$ cat config.mk
export PLATFORM = asap7
export DESIGN_NAME = seq_divider
export DESIGN_NICKNAME = d
export VERILOG_FILES = /design/src/rtl/seq_divider.sv
export SDC_FILE = /design/constraint.sdc
export NUM_CORES = 1
export LEC_CHECK = 0
export BUFFER_PORTS_ARGS = -buffer_cell BUFx2_ASAP7_75t_R
export CAP_MARGIN = 20
export CORE_MARGIN = 1.2
export CORE_UTILIZATION = 40
export CORNER = BC
export CTS_CLUSTER_SIZE = 8
export DETAILED_ROUTE_END_ITERATION = 8
export PLACE_DENSITY = 0.68
export SYNTH_ARGS = -nofsm -noshare
export SYNTH_HDL_FRONTEND = slang
export SYNTH_SLANG_ARGS = --single-unit
$ cat constraint.sdc
# times in ps, capacitances in fF
create_clock -name clk -period 720 [get_ports clk]
set_input_delay 144 -clock clk [delete_from_list [all_inputs] [get_ports clk]]
set_output_delay 144 -clock clk [all_outputs]
set_load 0.5 [all_outputs]
$ cat src/rtl/seq_divider.sv
// Multi-cycle restoring divider: one quotient bit per clock.
// Define DIVIDER_SIGNED_EN to enable two's-complement division through signed_op.
module seq_divider #(
    parameter int WIDTH = 32
) (
    input  logic             clk,
    input  logic             rst_n,
    input  logic             start,
    input  logic             signed_op,
    input  logic [WIDTH-1:0] dividend,
    input  logic [WIDTH-1:0] divisor,
    output logic             busy,
    output logic             done,
    output logic [WIDTH-1:0] quotient,
    output logic [WIDTH-1:0] remainder,
    output logic             div_by_zero
);

    localparam int CW = $clog2(WIDTH + 1);

    typedef enum logic [1:0] {IDLE, CALC, FIX, DONE} state_t;

    state_t           state, next_state;
    logic [WIDTH-1:0] rem_q, quo_q, div_q, dvd_q;
    logic [WIDTH-1:0] new_rem, new_quo;
    logic [WIDTH-1:0] abs_dvd, abs_div;
    logic [CW-1:0]    count;
    logic             zero_q, sign_q, neg_quo, neg_rem;
    logic             signed_en, accept, last_step;
    logic [WIDTH:0]   shifted, diff;

`ifdef DIVIDER_SIGNED_EN
    assign signed_en = signed_op;
`else
    assign signed_en = signed_op & 1'b0;
`endif

    assign accept    = start && (state == IDLE || state == DONE);
    assign last_step = (count == CW'(WIDTH - 1));
    assign abs_dvd   = (signed_en && dividend[WIDTH-1]) ? -dividend : dividend;
    assign abs_div   = (signed_en && divisor[WIDTH-1])  ? -divisor  : divisor;

    // The partial remainder never exceeds 2*divisor-1, so bit WIDTH of the difference is the borrow.
    assign shifted = {rem_q, quo_q[WIDTH-1]};
    assign diff    = shifted - {1'b0, div_q};

    always_ff @(posedge clk or negedge rst_n) begin
        if (!rst_n) state <= IDLE;
        else        state <= next_state;
    end

    always_comb begin
        next_state = state;
        busy       = 1'b0;
        done       = 1'b0;
        case (state)
            IDLE: if (start) next_state = CALC;
            CALC: begin
                busy = 1'b1;
                if (zero_q)         next_state = DONE;
                else if (last_step) next_state = sign_q ? FIX : DONE;
            end
            FIX: begin
                busy       = 1'b1;
                next_state = DONE;
            end
            DONE: begin
                done       = 1'b1;
                next_state = start ? CALC : IDLE;
            end
            default: next_state = IDLE;
        endcase
    end

    always_comb begin
        new_rem = rem_q;
        new_quo = quo_q;
        if (state == CALC) begin
            new_rem = diff[WIDTH] ? shifted[WIDTH-1:0] : diff[WIDTH-1:0];
            new_quo = {quo_q[WIDTH-2:0], ~diff[WIDTH]};
        end else if (state == FIX) begin
            if (neg_quo) new_quo = -quo_q;
            if (neg_rem) new_rem = -rem_q;
        end
    end

    // A zero divisor passes through CALC once without stepping, so done lands one edge after accept.
    always_ff @(posedge clk or negedge rst_n) begin
        if (!rst_n) begin
            rem_q       <= '0;
            quo_q       <= '0;
            div_q       <= '0;
            dvd_q       <= '0;
            count       <= '0;
            zero_q      <= 1'b0;
            sign_q      <= 1'b0;
            neg_quo     <= 1'b0;
            neg_rem     <= 1'b0;
            quotient    <= '0;
            remainder   <= '0;
            div_by_zero <= 1'b0;
        end else begin
            if (accept) begin
                rem_q   <= '0;
                quo_q   <= abs_dvd;
                div_q   <= abs_div;
                dvd_q   <= dividend;
                count   <= '0;
                zero_q  <= (divisor == '0);
                sign_q  <= signed_en;
                neg_quo <= signed_en && (dividend[WIDTH-1] ^ divisor[WIDTH-1]);
                neg_rem <= signed_en && dividend[WIDTH-1];
            end else if ((state == CALC && !zero_q) || state == FIX) begin
                rem_q <= new_rem;
                quo_q <= new_quo;
                if (state == CALC) count <= count + 1'b1;
            end
            if (next_state == DONE && state != DONE) begin
                quotient    <= zero_q ? '1 : new_quo;
                remainder   <= zero_q ? dvd_q : new_rem;
                div_by_zero <= zero_q;
            end
        end
    end

endmodule

# After elaboration in Yosys (flattened, before gate mapping)
# Cells that the tools add are included.
# word_totals
reg_bits,202
n_memories,0
input_bits,68
latchBits,0
out_inout_bits,67
ram_bits,0
elab_cells,50
mem_bits_ro,0
# classes
n_reduce_logical,12
mul,0
order_cmp,0
bitwise,1
shifts,0
eq_ne,6
n_mux,19
addsub,2
n_div,0
# op_table
cell,count
two-way mux 32 bit,9
subtractor 33 x 32 -> 33 bit,1
zero test 32 bit,1
two-way mux 6 bit,3
case mux 2 bit (4 select lines),1
"adder 6 x 1 -> 6 bit, second input constant",1
"equality test 2 bit, second input constant",3
"equality test 6 x 5 -> 1 bit, second input constant",1
two-way mux 2 bit,3
nonzero test 2 bit,2
logical AND 1 bit,3
two-way mux 1 bit,3
"equality test 2 x 1 -> 1 bit, second input constant",1
zero test 2 bit,1
logical OR 1 bit,2
"!= test 2 bit, second input constant",1
AND reduction 2 bit,1
OR reduction 2 bit,1
zero test 1 bit,1
NOT 1 bit,1

# Logic depth before layout (Yosys ltp)
# Gate-level depths: netlist of run 1.
# depth
depth_word,6
ltp_mapped,14
mapped_depth_nobuf,12

# Least setup slack after synthesis of run 1
# Ideal clock, no wire load.
# synth_timing
kind,register to register
from,register div_q[0]
to,register remainder[23]
path_buffers,2
arrival_time_ps,318.1
synth_period_minus_slack_ps,332.9
slack_ps,387.1
required_time_ps,705.3
setup_time_ps,14.7
stages_incl_launch_ff,15
cell_sequence,DFFASRHQNx1 INVx1 AND2x2 FAx1 MAJx2 MAJx2 AO21x2 AO221x2 AND4x2 OR3x1 BUFx6f BUFx12f NAND2x2 AND3x1 OA31x2
# synth_between
elab_chain_len,4
# synth_lines
item,line,rtl
"start, declared",24,"logic [WIDTH-1:0] rem_q, quo_q, div_q, dvd_q;"
"start signal, assigned",106,div_q <= abs_div;
subtractor 33 x 32 -> 33 bit,45,"assign diff = shifted - {1'b0, div_q};"
two-way mux 32 bit,79,new_rem = diff[WIDTH] ? shifted[WIDTH-1:0] : diff[WIDTH-1:0];
two-way mux 32 bit,78,if (state == CALC) begin
two-way mux 32 bit,120,remainder <= zero_q ? dvd_q : new_rem;
"end signal, assigned",120,
"end, declared",15,"output logic [WIDTH-1:0] remainder,"
# No other way between the ends.
# A chain may end at the register's enable or synchronous reset.

# Worst setup path after layout of run 1
# layout_timing
from,register state[1]
to,output busy
# layout_between
elab_chain_len,3
word_cells_on_any_way,4
cone_classes,eq/ne: 2; mux: 1; reduce/logical: 1
# layout_lines
item,line,rtl
"start, declared",23,"state_t state, next_state;"
"start signal, assigned",49,else state <= next_state;
equality test 2 x 1 -> 1 bit or equality test 2 bit (tied branches),56,case (state)
OR reduction 2 bit (no line) (*),-,
two-way mux 1 bit (*),56,
"end, declared",12,"output logic busy,"
# Every way passes the cells marked *; elsewhere a longest branch is shown, timed or not.

==> results of run 1 <==
[worst min path at each step]
stage / slack (ps) / end / start
floorplan: 36 / dvd_q[20] / dvd_q[20]
global placement: 38 / dvd_q[20] / dvd_q[20]
detailed placement: 38 / dvd_q[21] / dvd_q[21]
CTS: 38 / dvd_q[3] / dvd_q[3]
global route: 39 / dvd_q[15] / dvd_q[15]
finish: 38 / dvd_q[17] / dvd_q[17]
[cell type report]
type	instances	area [sq um]	area share [%]
multi-input combinational	930	102	46.8
sequential	202	76.6	35.2
timing repair buffer	147	11.1	5.11
clock buffer	29	8.86	4.07
tie	202	8.84	4.06
inverter	125	5.54	2.55
tap	160	4.67	2.14
clock inverter	1	0.102	0.0469
[per-stage QoR]
stage | hold WS, ps | power, mW | worst slack [ps]
after CTS | 38.4 | 3.98 | 232
after global placement | 37.5 | 3.41 | 311
after global routing | 39.4 | 4.12 | 220
final | 38.5 | 3.98 | 230
after detailed placement | 37.9 | 3.44 | 310
after floorplan | 36.3 | 3.15 | 387
[critical path, cell delays in order, from the launching register on]
cell	delay [ps]
DFFASRHQNx1	90
NAND2x2	72
AND2x2	37
INVx1	9
BUFx3	30
BUFx2	23
[metal layers]
metal  track usage (%)  share of wire [%]  vias to the layer above
M1                   -                  -                     5167
M2                22.8                 39                     7845
M3                18.0                 48                      981
M4                2.00                 12                      107
M5                1.46                2.2                        0
M6                   0                  0                        0
M7                   0                  0                        -
[flip-flops by register name (all words and copies together), names as in the netlist]
signal and cells:
remainder 32, state 2, dvd_q 32, count 6, div_by_zero 1, div_q 32, quo_q 32, quotient 32
zero_q 1, rem_q 32
[power by group through the flow]
stage                     Clock [mW]  Sequential (mW)  Combinational, mW
after floorplan                    0            0.936               2.22
after global placement             0            0.998               2.41
after detailed placement           0             1.00               2.44
after CTS                      0.537            0.996               2.44
after global routing           0.553             1.01               2.55
final                          0.532            0.998               2.45
[kinds of logic after synthesis]
group / synth area share (%)
other cells: 0.0228
fa+ha+maj: 1.06
xor+xnor: 4.71
simple gates: 17.6
buf+inv: 7.19
flops: 39.9
compound gates: 29.5
[cell usage after synthesis, types with 5 or more instances]
master	count	share of area, %
DFFASRHQNx1	202	40
AO21x1	143	6.5
AND3x1	138	6.3
INVx1	120	2.7
BUFx2	86	3.3
AND2x2	70	3.2
OA21x2	60	3.2
AOI21x1	48	2.9
OAI21x1	48	2.9
NAND2x1	47	2.1
OR3x1	43	2.0
OAI22x1	42	3.2
XNOR2x2	42	3.5
OA211x2	38	2.3
NOR2x1	31	1.4
AO32x1	25	1.5
AOI211x1	18	1.6
AO221x1	16	1.2
OR2x2	16	0.73
MAJx2	14	0.96
XOR2x2	10	0.83
AOI221x1	9	0.96
OR4x1	8	0.43
AND4x1	7	0.37
AO22x1	7	0.48
BUFx3	7	0.32
BUFx6f	6	0.46
OA31x2	6	0.68
AO221x2	5	0.42
INVx2	5	0.15
OR5x1	5	0.30
==> impl_metrics.ini, run 1 <==
[route]
drc = 0
drt-total-wl_um = 4580
m2Wirelength_um = 1770
wl_per_cell_um = 2.55
first_pass_iters = 4
route.m3.wl_um = 2180
ant_nets = 0
wl_m4_um = 528
drt_iter0_markers = 364
num_vias = 14100
avgViaCountPerCell = 7.85

[clock_network]
numCtsBuffers = 29
cts_tree = done
ctsResizeCount = 0
cts_root_buffer = BUFx8
clock_path_buffers = 3
clkLatencyLatePin_ps = 75
ctsHoldBuffers = 0
cts_setup_buffers = 0
htreeDepth = 1
clk_pin_slew_worst_paths_ps = 8
cts_num_sinks = 202

[worst_setup_path]
r2r-start = state[0]
required_ps = 576
end_kind = output port
crit_type = flip-flop to output port
cp_max_fo = 27
crit_path_end = busy
worst-r2r-setup-slack_ps = 309
crit_arrival_ps = 346
reg2reg_to = quo_q[2]
cp-startpoint = state[1]
r2r_cells = 9
startpoint_type = flip-flop

[grt]
grt_start_max_net_pins = 110
grt_usage_pct = 9.05
grt_pass1_wl_um = 6970
grt_overflow = 0
grt_pass1_vias = 12700

[floorplan]
dieArea_sq_um = 591
fp.dieW_um = 24.3
fp-row-count = 80
initial_core_util_pct = 40.7
core_area_sq_um = 472
fp.dieH_um = 24.3
ios = 135

[synth]
ys.flop_type = DFFASRHQNx1
ys_ff_latch = 202
async_reset_ff_share_pct = 100
synth_area_sq_um = 192
syn_area_per_cell_sq_um = 0.141
synth_cells = 1359
yosysWarnings = 1
yosysUniqueCellTypes = 51
ys_seq_area_share_pct = 39.9

[power]
peakVddDrop_mv = 5.98
p_sw_mw = 1.60
pwr-share-seq_pct = 25.0
comb_power_share_pct = 61.6
internal-power_mw = 2.38
clkPwrFrac_pct = 13.4
sw_frac_of_total_pct = 40.3
leakage_nw = 112
power_density_nw_per_um2 = 18300

[timing]
hold_viol = 0
grt_setup_unrepaired = no
fin_crit_ps = 490
finalCritPeriodShare_pct = 68.1
clock_skew_ps = 10.3
relSlewSlack_pct = 23.3
tns_ps = 0
clock.fmax_ghz = 2.04
slew_viol_final = 0
worst_pin_slew_ps = 246
setup_viol_count_final = 0

[finish]
drive_gt1_share_pct = 28.5
syn2layout_area_growth_pct = 13.2
fin_util_pct = 46.1
nets = 1706
stdcell_count = 1796
most-common-layout-cells = DFFASRHQNx1, TIEHIx1, AO21x1
fillers = 2396
stdcell_area_sq_um = 218
antenna_cells = 0

[placement]
dpl_cell_area_sq_um = 209
placement.io_buffers = 133
gp_congestion = 0.573
hpwl_um = 3340
dp_cells = 1766

[run_status]
status = finished clean

[hold_path]
hold-path-cell-count = 1
hold_class = flip-flop to flip-flop

[flow_run]
maxCapViolations = 0
(Power assumes the default switching activity.)
==> run 2, diff against run 1 <==
==> constraint.sdc (replaced) <==
# times in ps, capacitances in fF
create_clock -name clk -period 507 [get_ports clk]
set_input_delay 101.4 -clock clk [delete_from_list [all_inputs] [get_ports clk]]
set_output_delay 101.4 -clock clk [all_outputs]
set_load 0.5 [all_outputs]
==> impl_metrics.ini, run 2 (synthesized netlist as in run 1, its figures left out) <==
[run_status]
status = finished clean

[timing]
relSlewSlack_pct = 17.3
grt_setup_unrepaired = no
finalCritPeriodShare_pct = 84.3
hold_ws_ps = 38.5
worst_pin_slew_ps = 265
clock_skew_ps = 9.72
tns_ps = 0
hold_viol = 0
slew_viol_final = 0
setup_ws_ps = 79.6
clock.fmax_ghz = 2.34
setup_viol_count_final = 0
fin_crit_ps = 427

[worst_setup_path]
crit_slowest_cell = INVx1
required_ps = 406
path_buf_inv = 4
end_kind = output port
slowest_delay_ps = 59
crit_chain = INVx1 -> BUFx3 -> NAND2x1 -> AND2x2 -> INVx1 -> BUFx2
cp_max_fo = 25
critical_path.most_common_cell = INVx1
startpoint_type = flip-flop
worst-r2r-setup-slack_ps = 83
crit_family = buffers and inverters
crit_type = flip-flop to output port
crit_arrival_ps = 326

[route]
drc = 0
first_pass_iters = 4
avgViaCountPerCell = 7.93
drt-total-wl_um = 4610
ant_nets = 0
wl_m4_um = 538
wl_per_cell_um = 2.56
drt_iter0_markers = 486
num_vias = 14300
m2Wirelength_um = 1770
top_layer = M5
route.m3.wl_um = 2190

[finish]
syn2layout_area_growth_pct = 13.9
antenna_cells = 0
most-common-layout-cells = DFFASRHQNx1, TIEHIx1, AO21x1
drive_gt1_share_pct = 28.8
fin_util_pct = 46.3
fillers = 2440
seqCellArea_sq_um = 76.6
nets = 1712
multi_input_area_sq_um = 102

[floorplan]
fp-row-count = 80
ios = 135
core_area_sq_um = 472
fp.dieW_um = 24.3
initial_core_util_pct = 40.7
fp.dieH_um = 24.3
dieArea_sq_um = 591

[clock_network]
ctsResizeCount = 0
clk_pin_slew_worst_paths_ps = 9
cts_tree = done
htreeDepth = 1
cts_num_sinks = 202
clkLatencyLatePin_ps = 78
numCtsBuffers = 29
cts_root_buffer = BUFx8
ctsHoldBuffers = 0
clock_path_buffers = 3
cts_setup_buffers = 0

[placement]
place_ws_ps = 107
placement.io_buffers = 133
hpwl_um = 3350
gp_congestion = 0.578

[power]
power_density_nw_per_um2 = 26000
peakVddDrop_mv = 8.89
leakage_nw = 113

[grt]
grt_pass1_wl_um = 7050
grt_start_max_net_pins = 95
grt_pass1_vias = 12600
grt_overflow = 0
grt_usage_pct = 9.13

[hold_path]
hold_class = flip-flop to flip-flop

[flow_run]
maxCapViolations = 0
[run 2: cell count changes in the layout (fill, tap and decap cells not counted), sizes merged]
cell	before	now
BUF	176	182
CKINVDC	0	1
[run 2: worst paths after layout]
path	to	cells after the start	start
max in group asynchronous	remainder[9]	2	rst_n
min	dvd_q[5]	1	dvd_q[5]
min in group asynchronous	div_q[29]	1	rst_n
max reg2reg	remainder[9]	13	div_q[0]
min reg2reg	dvd_q[5]	1	dvd_q[5]
max	busy	6	state[1]
[run 2: final cells by class]
| class | instances | share of cell area, % |
|---|---|---|
| clock inverters | 2 | 0.247 |
| inverters | 125 | 2.53 |
| repair buffers | 153 | 5.46 |
| tie cells | 202 | 4.04 |
| clock buffers | 29 | 4.05 |
| flip-flops and latches | 202 | 35.0 |
| well taps | 160 | 2.13 |
| multi-input cells | 930 | 46.5 |
[run 2: per-stage QoR]
stage          std cells  area [sq um]  total power, mW
3_3_place_gp        1771           209             4.85
3_5_place_dp        1771           209             4.89
4_1_cts             1802           218             5.67
2_1_floorplan       1560           201             4.48
5_1_grt             1803           219             5.89
6_report            1803           219             5.70
[run 2: report_power, final]
| group | leakage, nW | switching, mW | internal, mW |
|---|---|---|---|
| logic | 80.7 | 1.68 | 1.83 |
| clock network | 9.29 | 0.274 | 0.509 |
| registers | 23.4 | 0.349 | 1.06 |
[run 2: metal layers]
layer | vias to the layer above | GRT usage (%)
M7 | - | 0
M1 | 5181 | -
M2 | 7981 | 23.0
M5 | 0 | 1.48
M6 | 0 | 0
M3 | 1026 | 17.9
M4 | 110 | 2.34
